### src/rtl/mem_arb_pkg.sv
// Shared encodings for the memory-port arbiter: FSM states, access sizes,
// requester identities and the alignment rule.
package mem_arb_pkg;

  typedef enum logic [1:0] {
    ST_IDLE       = 2'b00,
    ST_READ_WAIT  = 2'b01,
    ST_WRITE_WAIT = 2'b10
  } state_t;

  typedef enum logic {
    OWNER_FETCH = 1'b0,
    OWNER_DATA  = 1'b1
  } owner_t;

  localparam logic [1:0] SIZE_LOAD = 2'b00;
  localparam logic [1:0] SIZE_BYTE = 2'b01;
  localparam logic [1:0] SIZE_HALF = 2'b10;
  localparam logic [1:0] SIZE_WORD = 2'b11;

  // Loads and fetches are word accesses, so they share the word rule.
  function automatic logic access_aligned(input logic [1:0] addr_lo,
                                          input logic [1:0] size);
    logic ok;
    case (size)
      SIZE_BYTE: ok = 1'b1;
      SIZE_HALF: ok = ~addr_lo[0];
      default:   ok = (addr_lo == 2'b00);
    endcase
    return ok;
  endfunction

endpackage

### src/rtl/rr_pick2.sv
// Combinational two-requester round-robin selector; req_a is fetch,
// req_b is data, and a tie goes to whoever did not win last time.
module rr_pick2
  import mem_arb_pkg::*;
(
  input  logic   req_a,
  input  logic   req_b,
  input  owner_t last_owner,
  output logic   valid,
  output owner_t pick
);

  always_comb begin
    valid = req_a | req_b;
    pick  = OWNER_FETCH;
    if (req_a && req_b) begin
      pick = (last_owner == OWNER_FETCH) ? OWNER_DATA : OWNER_FETCH;
    end else if (req_b) begin
      pick = OWNER_DATA;
    end
  end

endmodule

### src/rtl/mem_port_arbiter.sv
// Shares one memory port between instruction fetch and load/store data,
// with round-robin grants, alignment rejection and registered outputs.
module mem_port_arbiter
  import mem_arb_pkg::*;
#(
  parameter int WORD_SIZE     = 32,
  parameter int ADDR_WIDTH    = 32,
  parameter int READ_LATENCY  = 2,
  parameter int WRITE_TIMEOUT = 15
) (
  input  logic                  clk,
  input  logic                  rst,
  input  logic                  if_req,
  input  logic [ADDR_WIDTH-1:0] if_addr,
  output logic                  if_gnt,
  output logic                  if_rvalid,
  output logic [WORD_SIZE-1:0]  if_rdata,
  output logic                  if_err,
  input  logic                  d_req,
  input  logic [ADDR_WIDTH-1:0] d_addr,
  input  logic [1:0]            d_size,
  input  logic [WORD_SIZE-1:0]  d_wdata,
  output logic                  d_gnt,
  output logic                  d_rvalid,
  output logic [WORD_SIZE-1:0]  d_rdata,
  output logic                  d_err,
  output logic [ADDR_WIDTH-1:0] mem_address,
  output logic [1:0]            mem_write,
  output logic [WORD_SIZE-1:0]  mem_wdata,
  input  logic [WORD_SIZE-1:0]  mem_rdata,
  input  logic                  mem_done
);

  localparam logic [7:0] RD_INIT  = 8'(READ_LATENCY - 1);
  localparam logic [7:0] WR_LIMIT = 8'(WRITE_TIMEOUT);

  state_t                state, state_nxt;
  logic [7:0]            cnt, cnt_nxt;
  owner_t                owner, owner_nxt;
  owner_t                last_owner, last_nxt;
  logic                  pick_valid;
  owner_t                pick;

  logic                  if_gnt_nxt, if_rvalid_nxt, if_err_nxt;
  logic                  d_gnt_nxt, d_rvalid_nxt, d_err_nxt;
  logic [WORD_SIZE-1:0]  if_rdata_nxt, d_rdata_nxt, mem_wdata_nxt;
  logic [ADDR_WIDTH-1:0] mem_address_nxt, win_addr;
  logic [1:0]            mem_write_nxt, win_size;
  logic                  win_store;

  rr_pick2 u_pick (
    .req_a      (if_req),
    .req_b      (d_req),
    .last_owner (last_owner),
    .valid      (pick_valid),
    .pick       (pick)
  );

  always_ff @(posedge clk or posedge rst) begin
    if (rst) begin
      state       <= ST_IDLE;
      cnt         <= '0;
      owner       <= OWNER_DATA;
      last_owner  <= OWNER_DATA;
      if_gnt      <= 1'b0;
      if_rvalid   <= 1'b0;
      if_rdata    <= '0;
      if_err      <= 1'b0;
      d_gnt       <= 1'b0;
      d_rvalid    <= 1'b0;
      d_rdata     <= '0;
      d_err       <= 1'b0;
      mem_address <= '0;
      mem_write   <= 2'b00;
      mem_wdata   <= '0;
    end else begin
      state       <= state_nxt;
      cnt         <= cnt_nxt;
      owner       <= owner_nxt;
      last_owner  <= last_nxt;
      if_gnt      <= if_gnt_nxt;
      if_rvalid   <= if_rvalid_nxt;
      if_rdata    <= if_rdata_nxt;
      if_err      <= if_err_nxt;
      d_gnt       <= d_gnt_nxt;
      d_rvalid    <= d_rvalid_nxt;
      d_rdata     <= d_rdata_nxt;
      d_err       <= d_err_nxt;
      mem_address <= mem_address_nxt;
      mem_write   <= mem_write_nxt;
      mem_wdata   <= mem_wdata_nxt;
    end
  end

  always_comb begin
    state_nxt       = state;
    cnt_nxt         = cnt;
    owner_nxt       = owner;
    last_nxt        = last_owner;
    if_gnt_nxt      = 1'b0;
    if_rvalid_nxt   = 1'b0;
    if_err_nxt      = 1'b0;
    d_gnt_nxt       = 1'b0;
    d_rvalid_nxt    = 1'b0;
    d_err_nxt       = 1'b0;
    if_rdata_nxt    = if_rdata;
    d_rdata_nxt     = d_rdata;
    mem_address_nxt = mem_address;
    mem_write_nxt   = mem_write;
    mem_wdata_nxt   = mem_wdata;

    win_addr  = (pick == OWNER_FETCH) ? if_addr : d_addr;
    win_size  = (pick == OWNER_FETCH) ? SIZE_LOAD : d_size;
    win_store = (pick == OWNER_DATA) && (d_size != SIZE_LOAD);

    unique case (state)
      ST_IDLE: begin
        if (pick_valid) begin
          last_nxt = pick;
          if (pick == OWNER_FETCH) if_gnt_nxt = 1'b1;
          else                     d_gnt_nxt  = 1'b1;
          // A misaligned winner is answered here and never reaches memory.
          if (!access_aligned(win_addr[1:0], win_size)) begin
            if (pick == OWNER_FETCH) if_err_nxt = 1'b1;
            else                     d_err_nxt  = 1'b1;
          end else begin
            owner_nxt       = pick;
            mem_address_nxt = win_addr;
            if (win_store) begin
              mem_write_nxt = d_size;
              mem_wdata_nxt = d_wdata;
              cnt_nxt       = '0;
              state_nxt     = ST_WRITE_WAIT;
            end else begin
              mem_write_nxt = 2'b00;
              cnt_nxt       = RD_INIT;
              state_nxt     = ST_READ_WAIT;
            end
          end
        end
      end

      ST_READ_WAIT: begin
        if (cnt == 8'd0) begin
          if (owner == OWNER_FETCH) begin
            if_rvalid_nxt = 1'b1;
            if_rdata_nxt  = mem_rdata;
          end else begin
            d_rvalid_nxt = 1'b1;
            d_rdata_nxt  = mem_rdata;
          end
          state_nxt = ST_IDLE;
        end else begin
          cnt_nxt = cnt - 8'd1;
        end
      end

      ST_WRITE_WAIT: begin
        if (mem_done) begin
          mem_write_nxt = 2'b00;
          d_rvalid_nxt  = 1'b1;
          state_nxt     = ST_IDLE;
        end else if (cnt == WR_LIMIT) begin
          mem_write_nxt = 2'b00;
          d_err_nxt     = 1'b1;
          state_nxt     = ST_IDLE;
        end else begin
          cnt_nxt = cnt + 8'd1;
        end
      end

      default: state_nxt = ST_IDLE;
    endcase
  end

endmodule

### config.mk
export PLATFORM = asap7
export DESIGN_NAME = mem_port_arbiter
export DESIGN_NICKNAME = d
export VERILOG_FILES = /design/src/rtl/mem_arb_pkg.sv /design/src/rtl/rr_pick2.sv /design/src/rtl/mem_port_arbiter.sv
export SDC_FILE = /design/constraint.sdc
export NUM_CORES = 1
export LEC_CHECK = 0
export BUFFER_PORTS_ARGS = -buffer_cell BUFx2_ASAP7_75t_R
export CAP_MARGIN = 25
export CORE_ASPECT_RATIO = 1.25
export CORE_UTILIZATION = 47
export CORNER = BC
export DETAILED_ROUTE_END_ITERATION = 16
export PLACE_DENSITY = 0.89
export RECOVER_POWER = 100
export SYNTH_ARGS = -nofsm -noshare
export SYNTH_HDL_FRONTEND = slang
export SYNTH_SLANG_ARGS = --single-unit
### constraint.sdc
# times in ps, capacitances in fF
create_clock -name clk -period 485 [get_ports clk]
set_input_delay 97 -clock clk [delete_from_list [all_inputs] [get_ports clk]]
set_output_delay 97 -clock clk [all_outputs]
set_load 5 [all_outputs]
# Yosys cells after proc, flatten, opt, wreduce, memory -nomap -nowiden
# Index checks and enable logic that the tools add are counted.
[word_totals]
ff_bits = 148
word_cells = 95
[classes]
add_sub_neg = 2
n_eq_ne = 12
n_mux = 47
bitwise = 3
n_reduce_logical = 16
[ops]
columns = ["op", "n"]
rows = [
  ["$mux W8", 5],
  ["$mux W32", 1],
  ["$mux W1", 25],
  ["$pmux W8 S3", 1],
  ["$mux W2", 10],
  ["$ne A2 B2 Y1 const B", 6],
  ["$reduce_and A4 Y1", 3],
  ["$reduce_and A3 Y1", 3],
  ["$add A8 B1 Y8 const B", 1],
  ["$eq A8 B4 Y1 const B", 1],
  ["$logic_not A8 Y1", 1],
  ["$sub A8 B1 Y8 const B", 1],
  ["$pmux W1 S2", 3],
  ["$pmux W2 S3", 1],
  ["$reduce_and A6 Y1", 1],
  ["$eq A2 B1 Y1 const B", 2],
  ["$eq A2 B2 Y1 const B", 2],
  ["$logic_not A2 Y1", 2],
  ["$pmux W2 S2", 1],
  ["$reduce_bool A2 Y1", 2],
  ["$ne A3 B3 Y1 const B", 1],
  ["$reduce_bool A3 Y1", 1],
  ["$logic_and A1 B1 Y1", 2],
  ["$not A1 Y1", 2],
  ["2 further kinds", 2],
]

# Longest topological paths before layout
# Gate-level depths: netlist (run 1).
[logic_depth]
word_depth = 10
ltp_mapped = 9
mapped_depth_nobuf = 9

# By module
# From an unflattened synthesis (run 1), not the netlist that was laid out.
[hier_totals]
hier_cells = 816
area_unflattened_um2 = 110.808
[modules_own_cells]
columns = ["module", "instances", "cells_each", "area_per_inst_um2", "seq_area_each_um2"]
rows = [
  ["mem_port_arbiter", 1, 813, 110.546, 56.104],
  ["rr_pick2", 1, 3, 0.262, 0.000],
]

# Worst setup path after synthesis (run 1)
# OpenSTA, ideal clock, no wires.
[synth_path]
path_kind = "in2reg"
startpoint = "in if_req"
endpoint = "reg cnt[0]"
setup_time_ps = 15.6
t_arrival_ps = 239.1
t_required_ps = 469.4
slack_ps = 230.3
path_stages = 8
n_path_buf = 2
path_cell_list = "INVx2 OA21x2 OA211x2 OA33x2 BUFx6f BUFx3 AO221x1 OAI21x1"
[synth_between]
elab_chain_len = 9
word_cells_on_any_way = 20
classes_between = "4 x eq/ne; 10 x mux; 2 x bitwise; 4 x reduce/logical"
[synth_lines]
columns = ["item", "line", "text"]
rows = [
  ["from (decl)", "mem_port_arbiter.sv:13", "input logic if_req,"],
  ["$logic_and A1 B1 Y1", "rr_pick2.sv:16", "if (req_a && req_b) begin"],
  ["$mux W1", "rr_pick2.sv:16", ""],
  ["$mux W2 or $mux W32 (tied branches)", "mem_port_arbiter.sv:113, mem_port_arbiter.sv:112", ""],
  ["$eq A2 B2 Y1 (tied with other cells)", "mem_arb_pkg.sv:25", "case (size)"],
  ["$pmux W1 S2", "mem_arb_pkg.sv:25", ""],
  ["$mux W1", "mem_port_arbiter.sv:118", "if (pick_valid) begin"],
  ["$mux W1", "mem_port_arbiter.sv:116", "unique case (state)"],
  ["$ne A2 B2 Y1 (no source line)", "-", ""],
  ["$reduce_and A6 Y1 (no source line)", "-", ""],
  ["to (signal assigned)", "mem_port_arbiter.sv:78", "cnt <= cnt_nxt;"],
  ["to (decl)", "mem_port_arbiter.sv:38", "logic [7:0] cnt, cnt_nxt;"],
]
# Parallel ways exist; a longest one is shown, timed or not. The select of a mux whose other input is x is not followed.
# A chain may end at the register's enable or synchronous reset.

# Worst setup path in the final report (run 1)
[layout_path]
startpoint = "reg last_owner"
endpoint = "reg mem_address[4]"
[layout_between]
elab_chain_len = 8
word_cells_on_any_way = 12
classes_between = "2 x eq/ne; 7 x mux; 1 x bitwise; 2 x reduce/logical"
[layout_lines]
columns = ["item", "line", "text"]
rows = [
  ["from (decl)", "mem_port_arbiter.sv:40", "owner_t last_owner, last_nxt;"],
  ["from (signal assigned)", "mem_port_arbiter.sv:80", "last_owner <= last_nxt;"],
  ["$mux W1 (*)", "rr_pick2.sv:17", "pick = (last_owner == OWNER_FETCH) ? OWNER_DATA : OWNER_FETCH;"],
  ["$mux W1 (*)", "rr_pick2.sv:16", ""],
  ["$mux W2 or $mux W32 (tied branches)", "mem_port_arbiter.sv:113, mem_port_arbiter.sv:112", ""],
  ["$eq A2 B2 Y1 (tied with other cells)", "mem_arb_pkg.sv:25", ""],
  ["$pmux W1 S2", "mem_arb_pkg.sv:25", ""],
  ["$mux W1", "mem_port_arbiter.sv:118", ""],
  ["$mux W1", "mem_port_arbiter.sv:116", ""],
  ["$reduce_and A3 Y1 (no source line)", "-", ""],
  ["to (signal assigned)", "mem_port_arbiter.sv:89", "mem_address <= mem_address_nxt;"],
  ["to (decl)", "mem_port_arbiter.sv:27", "output logic [ADDR_WIDTH-1:0] mem_address,"],
]
# Every way passes the cells marked *; elsewhere a longest branch is shown, timed or not. The select of a mux whose other input is x is not followed.

==> impl_metrics.py, run 1 <==
metrics = {
    "setup_path": {
        "cp.required_ps": 541,
        "cp_max_fo": 55,
        "start_kind": "register",
        "reg2reg_depth": 6,
        "end_kind": "register",
        "criticalPathCategory": "register to register",
        "arrival_ps": 418,
        "rrSetupSlack_ps": 122,
    },
    "yosys": {
        "ys_async_sr_fraction_pct": 100.0,
        "yosysUniqueCellTypes": 30,
        "yosysTopAreaCellShare_pct": 52.89,
        "synth_area_um2": 106.1,
        "yosysTopAreaCell": "DFFASRHQNx1",
        "postSynthCellCount": 758,
        "synthMostInstantiatedCell": "INVx1",
        "ys_seq_elements": 148,
        "synthTopCellsByArea": "DFFASRHQNx1 (53%), OA21x2 (13%), AO21x1 (8.3%)",
        "synth_area_per_cell_um2": 0.1400,
        "synth_common_cells": "INVx1 (154), DFFASRHQNx1 (148), OA21x2 (140)",
        "ys_warn_count": 1,
        "ys_seq_area_share_pct": 52.89,
        "yosys_most_used_dff": "DFFASRHQNx1",
    },
    "sta": {
        "final_max_slew_viol_count": 0,
        "setup-violations-final": 0,
        "max_slew_margin_pct": 33.10,
        "final.min_clock_period_ps": 362.7,
        "finalCritPeriodShare_pct": 74.79,
        "skew_ps": 3.937,
        "worst_slew_pin_slew_ps": 214.1,
        "timing.fmax_mhz": 2757,
        "hold_viol": 0,
        "rsz0062_at_grt": "false",
        "fin_tns_setup_ps": 0,
    },
    "clock_network": {
        "clk_path_buf_depth": 2,
        "h-tree-depth": 4,
        "cts_tree": "done",
        "cts.sinks": 148,
        "clockRootBuffer": "BUFx4",
        "clk_pin_slew_ps": 13,
        "insertion_delay_ps": 62,
        "holdBufCountCts": 0,
        "postCtsSetupBuffers": 0,
        "cts_resized": 0,
        "numCtsBuffers": 17,
    },
    "cells_and_area": {
        "seqCellArea_um2": 56.10,
        "drive_gt1_share_pct": 42.82,
        "fillers": 1152,
        "area_growth_syn_to_layout_pct": 29.51,
        "final_area_um2": 137.4,
        "multiInputGateArea_um2": 39.07,
        "nets": 1293,
        "antenna_cells": 0,
    },
    "global_routing": {
        "grt_max_degree": 62,
        "grt_pass1_wl_mm": 3.933,
        "grt_pass1_vias": 7776,
        "gr-total-overflow": 0,
        "grt_use_total_pct": 10.52,
    },
    "route": {
        "ant_nets": 0,
        "remaining_drc_errors": 0,
        "firstDrtPassIters": 4,
        "m3_wirelength_mm": 1.149,
        "wl_mm": 2.486,
        "m4_length_um": 421,
        "m2_length_um": 813,
        "drtIter0Drc": 339,
        "wire_per_inst_um": 1.924,
        "vias_per_cell": 6.479,
        "num_vias": 8371,
    },
    "flow_run": {
        "maxCapViolCount": 0,
    },
    "floorplanning": {
        "dieArea_um2": 290.2,
        "die_w_um": 15.44,
        "core_area_um2": 220.6,
        "pin_count": 271,
        "chipHeight_um": 18.80,
        "std_cell_rows": 61,
        "floorplan.initialDensity_pct": 48.10,
    },
    "power": {
        "power_per_cell_area_nw_per_um2": 20540,
        "p_leak_nw": 63.35,
        "max-vdd-ir-drop_mv": 4.958,
    },
    "hold_path": {
        "hold_depth": 1,
        "min_path_type": "register to register",
    },
    "placed_design": {
        "dpl_cell_area_um2": 133.0,
        "dpl.hpwl_mm": 1.870,
        "place.gp.congestion": 0.5663,
        "port_buffers": 270,
    },
    "status": {
        "status": "finished, final reports clean",
    },
}
==> final cells by class <==
cell class              instances  share of cell area, %
well taps                     122                  2.589
clock inverters                10                 0.6261
repair buffers                280                  14.87
clock buffers                  22                  2.982
tie cells                     148                  4.712
inverters                     155                  4.945
multi-input cells             407                  28.44
flip-flops and latches        148                  40.84
==> metal layers <==
metal,vias to the layer above,global-route usage [%],share of wire [%]
M5,0,3.359,4.1
M6,0,0,0
M7,-,0,0
M1,3105,-,-
M4,105,5.984,17
M3,739,19.95,46
M2,4422,22.94,33
==> registers in the layout, indices dropped and copies added (netlist names) <==
name         count
cnt              8
mem_write        2
owner            1
d_err            1
if_gnt           1
mem_wdata       32
mem_address     32
state            2
d_rvalid         1
if_rdata        32
last_owner       1
d_gnt            1
if_rvalid        1
d_rdata         32
if_err           1
==> critical path, stage by stage, from the launching register on <==
cell         delay (ps)
DFFASRHQNx1          56
OA21x2               53
OA211x2              48
OA33x2               49
BUFx2                61
OR3x1                42
OA21x2               14
==> worst paths after layout <==
check                                start             end
worst max-delay path            last_owner  mem_address[4]
worst min-delay path                cnt[6]          cnt[6]
worst max register to register  last_owner  mem_address[4]
worst min register to register      cnt[6]          cnt[6]
max in group asynchronous              rst   mem_wdata[13]
min in group asynchronous              rst        d_rvalid
==> cell families after synthesis <==
logic type / share of synthesized area (%)
DFF: 52.89
other: 0.04123
xor gates and xnor gates: 0.3024
and+or+nand+nor: 11.09
buffers and inverters: 10.13
adders and majority gates: 0.1924
AOI/OAI and AO/OA: 25.36
==> report_power, final <==
group | internal (mW) | leakage, nW | switching, mW
Sequential | 0.788 | 17.3 | 0.106
Clock | 0.244 | 4.46 | 0.188
Combinational | 0.640 | 41.6 | 0.855
Total | 1.67 | 63.3 | 1.15
==> layout by cell type, fill, tap and decap left out, types with 4 or more instances in the layout <==
master | synthesis | final
INVx3 | 0 | 5
OR3x1 | 67 | 67
NAND2x1 | 7 | 7
AND3x1 | 7 | 7
AND2x2 | 39 | 39
AOI21x1 | 12 | 12
OAI21x1 | 5 | 5
INVx1 | 154 | 154
DFFASRHQNx1 | 148 | 148
BUFx10 | 0 | 16
AO32x1 | 6 | 6
BUFx2 | 27 | 281
INVx5 | 0 | 4
TIEHIx1 | 1 | 148
OA21x2 | 140 | 140
AO21x1 | 101 | 101
NOR2x1 | 4 | 6
==> through the flow <==
stage	hold WS, ps	setup WS [ps]	cells	utilization [%]	power, mW
2_1_floorplan	42.17	2.370	905	-	2.076
3_3_place_gp	44.26	102.0	1259	60.15	2.384
3_5_place_dp	44.17	95.35	1260	60.30	2.402
4_1_cts	44.44	150.0	1292	62.55	2.833
5_1_grt	46.00	116.5	1292	62.29	2.909
6_report	44.11	122.3	1292	62.29	2.821
Power figures use the tool's default switching activity.
==> inputs of run 2 (changes only) <==
==> constraint.sdc (replaced) <==
# times in ps, capacitances in fF
create_clock -name clk -period 330 [get_ports clk]
set_input_delay 66 -clock clk [delete_from_list [all_inputs] [get_ports clk]]
set_output_delay 66 -clock clk [all_outputs]
set_load 5 [all_outputs]
==> run 2 against run 1 <==
Setup slack lost 84 ps. Clock power is 49% higher. Register-to-register slack got worse by 84 ps. Sequential power up 44%. Sequential share of layout area decreased by 0.17 points. Clock skew barely moved. Via count up 0.49%. Power rose by 48%. Critical path type unchanged. Critical endpoint is now mem_wdata[9]. Largest cell class unchanged.
==> impl_metrics.py, run 2 (same netlist as run 1, synthesis figures left out) <==
metrics = {
    "setup_path": {
        "start_kind": "register",
        "critPathLaunch": "last_owner",
        "reg2reg_depth": 7,
        "criticalPathCategory": "register to register",
        "rrSetupSlack_ps": 39,
        "r2r_start": "last_owner",
        "end_kind": "register",
        "r2r_end": "mem_wdata[9]",
        "arrival_ps": 338,
        "cp_max_fo": 37,
        "cp.required_ps": 377,
    },
    "floorplanning": {
        "die_w_um": 15.44,
        "floorplan.initialDensity_pct": 48.10,
        "pin_count": 271,
        "dieArea_um2": 290.2,
        "std_cell_rows": 61,
        "chipHeight_um": 18.80,
        "core_area_um2": 220.6,
    },
    "global_routing": {
        "grt_use_total_pct": 10.65,
        "gr-total-overflow": 0,
        "grt_pass1_wl_mm": 3.975,
        "grt_pass1_vias": 7967,
        "grt_max_degree": 53,
    },
    "power": {
        "p_clk_share_pct": 15.4,
        "seqPwrFrac_pct": 30.9,
        "p_sw_mw": 1.692,
        "max-vdd-ir-drop_mv": 8.380,
        "total_power_mw": 4.164,
        "internal_power_mw": 2.472,
        "switching_share_pct": 40.63,
        "p_leak_nw": 63.89,
        "comb_power_share_pct": 53.6,
        "power_per_cell_area_nw_per_um2": 30180,
    },
    "route": {
        "wire_per_inst_um": 1.946,
        "m2_length_um": 809,
        "ant_nets": 0,
        "firstDrtPassIters": 4,
        "remaining_drc_errors": 0,
        "wl_mm": 2.522,
        "num_vias": 8412,
        "vias_per_cell": 6.491,
        "m4_length_um": 450,
        "m3_wirelength_mm": 1.161,
        "drtIter0Drc": 165,
    },
    "sta": {
        "fin_tns_setup_ps": 0,
        "timing.fmax_mhz": 3434,
        "final_max_slew_viol_count": 0,
        "finalCritPeriodShare_pct": 88.25,
        "worst_slew_pin_slew_ps": 232.0,
        "setup-violations-final": 0,
        "max_slew_margin_pct": 27.51,
        "rsz0062_at_grt": "false",
        "skew_ps": 3.980,
        "hold_ws_ps": 18.36,
        "worst_slack_ps": 38.79,
        "hold_viol": 0,
        "final.min_clock_period_ps": 291.2,
    },
    "clock_network": {
        "postCtsSetupBuffers": 0,
        "clk_path_buf_depth": 2,
        "holdBufCountCts": 0,
        "cts.sinks": 148,
        "cts_resized": 0,
        "clk_pin_slew_ps": 13,
        "insertion_delay_ps": 63,
        "numCtsBuffers": 17,
        "h-tree-depth": 4,
        "clockRootBuffer": "BUFx4",
        "cts_tree": "done",
    },
    "flow_run": {
        "maxCapViolCount": 0,
    },
    "status": {
        "status": "finished, final reports clean",
    },
    "placed_design": {
        "place.gp.congestion": 0.5829,
        "pre_cts_ws_ps": 42.78,
        "port_buffers": 270,
        "dpl.hpwl_mm": 1.892,
        "dpl_cell_area_um2": 133.3,
        "dp.cells": 1264,
    },
    "cells_and_area": {
        "area_growth_syn_to_layout_pct": 30.06,
        "final_util_pct": 62.55,
        "nets": 1297,
        "final_area_um2": 138.0,
        "drive_gt1_share_pct": 43.10,
        "antenna_cells": 0,
        "stdcell_count": 1296,
        "final_common_cell": "BUFx2",
        "final_cell_mix": "BUFx2 (283), INVx1 (154), DFFASRHQNx1 (148), TIEHIx1 (148), OA21x2 (140)",
    },
    "hold_path": {
        "hold_depth": 2,
        "min_path_type": "primary input to register",
        "min_to": "d_rdata[14]",
        "hold_path_startpoint": "mem_rdata[14]",
    },
}
-- run 2: how the worst max path moves through the flow --
stage	end	cells after the start
6_report	mem_wdata[9]	7
5_1_grt	mem_wdata[26]	7
4_1_cts	cnt[6]	9
3_5_place_dp	mem_wdata[14]	7
3_3_place_gp	mem_wdata[15]	7
2_1_floorplan	last_owner	1
-- run 2: critical path: stages, from the launching register on --
cell         delay [ps]
DFFASRHQNx1          56
OA21x2               23
BUFx2                42
OA21x2               31
NAND2x1              15
BUFx2                46
OR3x1                23
OA21x2               16
-- run 2: power groups by stage --
stage	combinational, mW	sequential [mW]	clock, mW
after global routing	2.32	1.30	0.669
after CTS	2.25	1.29	0.649
after detailed placement	2.24	1.30	0
after floorplan	1.76	1.29	0
final	2.23	1.29	0.642
after global placement	2.22	1.30	0
-- run 2: cell type report --
| cell class | instances | area (µm²) |
|---|---|---|
| tie | 148 | 6.474 |
| fill | 1098 | 82.60 |
| clock buffer | 23 | 4.228 |
| multi-input combinational | 407 | 39.13 |
| inverter | 155 | 6.794 |
| clock inverter | 9 | 0.8019 |
| tap | 122 | 3.558 |
| timing repair buffer | 284 | 20.88 |
| sequential | 148 | 56.10 |
-- run 2: layer usage --
metal / up-vias / track usage, % / share of wire [%]
M6: 0 / 0 / 0
M2: 4453 / 22.47 / 32
M4: 107 / 6.331 / 18
M1: 3113 / - / -
M3: 739 / 20.60 / 46
M5: 0 / 3.359 / 4.0
M7: - / 0 / 0
==> inputs of run 3 (changes only) <==
--- a/config.mk
+++ b/config.mk
@@ -8,10 +8,10 @@
 export BUFFER_PORTS_ARGS = -buffer_cell BUFx2_ASAP7_75t_R
 export CAP_MARGIN = 25
 export CORE_ASPECT_RATIO = 1.25
-export CORE_UTILIZATION = 47
+export CORE_UTILIZATION = 38
 export CORNER = BC
 export DETAILED_ROUTE_END_ITERATION = 16
-export PLACE_DENSITY = 0.89
+export PLACE_DENSITY = 0.77
 export RECOVER_POWER = 100
 export SYNTH_ARGS = -nofsm -noshare
 export SYNTH_HDL_FRONTEND = slang
==> run 3 against run 2 <==
Via count fell by 0.78%. Largest power group unchanged. Maximum frequency rose by 0.40%. Setup slack improved by 1.1 ps. Critical path type unchanged.
==> impl_metrics.py, run 3 (same netlist as run 1, synthesis figures left out) <==
metrics = {
    "route": {
        "remaining_drc_errors": 0,
        "vias_per_cell": 6.376,
        "wire_per_inst_um": 1.972,
        "ant_nets": 0,
        "m2_length_um": 894,
        "m3_wirelength_mm": 1.176,
        "num_vias": 8346,
        "m4_length_um": 418,
        "firstDrtPassIters": 3,
        "drtIter0Drc": 175,
        "wl_mm": 2.582,
    },
    "sta": {
        "fin_tns_setup_ps": 0,
        "setup-violations-final": 0,
        "max_slew_margin_pct": 6.618,
        "final_max_slew_viol_count": 0,
        "worst_slack_ps": 39.93,
        "finalCritPeriodShare_pct": 87.90,
        "hold_viol": 0,
        "timing.fmax_mhz": 3447,
        "rsz0062_at_grt": "false",
        "final.min_clock_period_ps": 290.1,
        "worst_slew_pin_slew_ps": 298.8,
        "hold_ws_ps": 18.77,
        "skew_ps": 4.238,
    },
    "cells_and_area": {
        "stdcell_count": 1309,
        "drive_gt1_share_pct": 42.97,
        "nets": 1298,
        "antenna_cells": 0,
        "final_common_cell": "BUFx2",
        "area_growth_syn_to_layout_pct": 30.68,
        "final_area_um2": 138.6,
        "final_util_pct": 50.66,
        "final_cell_mix": "BUFx2 (282), INVx1 (154), DFFASRHQNx1 (148), TIEHIx1 (148), OA21x2 (140)",
    },
    "setup_path": {
        "cp.required_ps": 377,
        "start_kind": "register",
        "path_cells": "OA21x2, OA211x2, OA33x2, NOR2x1, OA21x2",
        "arrival_ps": 337,
        "slowest_stage": "NOR2x1",
        "crit_path_max_incr_delay_ps": 84,
        "criticalPathCategory": "register to register",
        "end_kind": "register",
        "cp_max_fo": 35,
        "cpMostUsedCell": "OA21x2",
    },
    "power": {
        "total_power_mw": 4.200,
        "p_leak_nw": 64.17,
        "max-vdd-ir-drop_mv": 7.449,
        "power_per_cell_area_nw_per_um2": 30300,
    },
    "placed_design": {
        "dpl_cell_area_um2": 133.7,
        "dpl.hpwl_mm": 1.933,
        "pre_cts_ws_ps": 53.07,
        "dp.cells": 1279,
        "port_buffers": 270,
        "place.gp.congestion": 0.5531,
    },
    "floorplanning": {
        "std_cell_rows": 68,
        "floorplan.initialDensity_pct": 38.77,
        "dieArea_um2": 350.4,
        "chipHeight_um": 20.68,
        "die_w_um": 16.94,
        "pin_count": 271,
        "core_area_um2": 273.6,
    },
    "clock_network": {
        "clk_path_buf_depth": 2,
        "clk_pin_slew_ps": 12,
        "cts_tree": "done",
        "cts_resized": 0,
        "h-tree-depth": 4,
        "postCtsSetupBuffers": 0,
        "clockRootBuffer": "BUFx4",
        "numCtsBuffers": 17,
        "cts.sinks": 148,
        "insertion_delay_ps": 63,
        "holdBufCountCts": 0,
    },
    "global_routing": {
        "grt_use_total_pct": 8.867,
        "grt_pass1_vias": 7827,
        "grt_max_degree": 55,
        "gr-total-overflow": 0,
        "grt_pass1_wl_mm": 3.995,
    },
    "flow_run": {
        "maxCapViolCount": 0,
    },
    "hold_path": {
        "min_path_type": "primary input to register",
    },
    "status": {
        "status": "finished, final reports clean",
    },
}
-- run 3: changes by cell type in the layout (fill, tap and decap cells not counted) --
cell,before,now
BUFx8,1,3
BUFx2,283,282
NOR2x2,2,1
INVx4,4,2
BUFx6f,2,1
BUFx12,2,4
BUFx3,2,3
NOR2x1,4,5
INVx5,3,1
-- run 3: cell type report --
class	count	area, µm²
Clock buffer	25	4.899
Clock inverter	5	0.4228
Fill cell	1419	135.0
Inverter	155	6.794
Multi-Input combinational cell	407	39.07
Sequential cell	148	56.10
Tap cell	136	3.966
Tie cell	148	6.474
Timing Repair Buffer	285	20.89
-- run 3: path summary, 6_finish.rpt --
path	cells after the start	slack [ps]	to	from
max	5	40	mem_address[2]	last_owner
min	2	19	if_rdata[2]	mem_rdata[2]
max reg2reg	5	40	mem_address[2]	last_owner
min reg2reg	1	44	cnt[6]	cnt[6]
max in group asynchronous	3	117	if_rdata[27]	rst
min in group asynchronous	2	71	d_rdata[28]	rst
-- run 3: per-layer routing --
metal	vias up	global-route usage [%]	share of wire, %
M1	3113	-	-
M2	4515	19.46	35
M3	620	16.28	46
M4	98	5.716	16
M5	0	2.575	3.6
M6	0	0	0
M7	-	0	0
-- run 3: report_power, final --
group	internal (mW)	switching (mW)
logic	0.946	1.29
clock network	0.420	0.262
registers	1.16	0.127
total	2.52	1.68
-- run 3: worst max-delay path: cells and delay by family, from the launching register on --
kind	cells	cell delay, ps
flip-flops	1	55
AO/OA/AOI/OAI	4	128
AND/OR/NAND/NOR	1	84
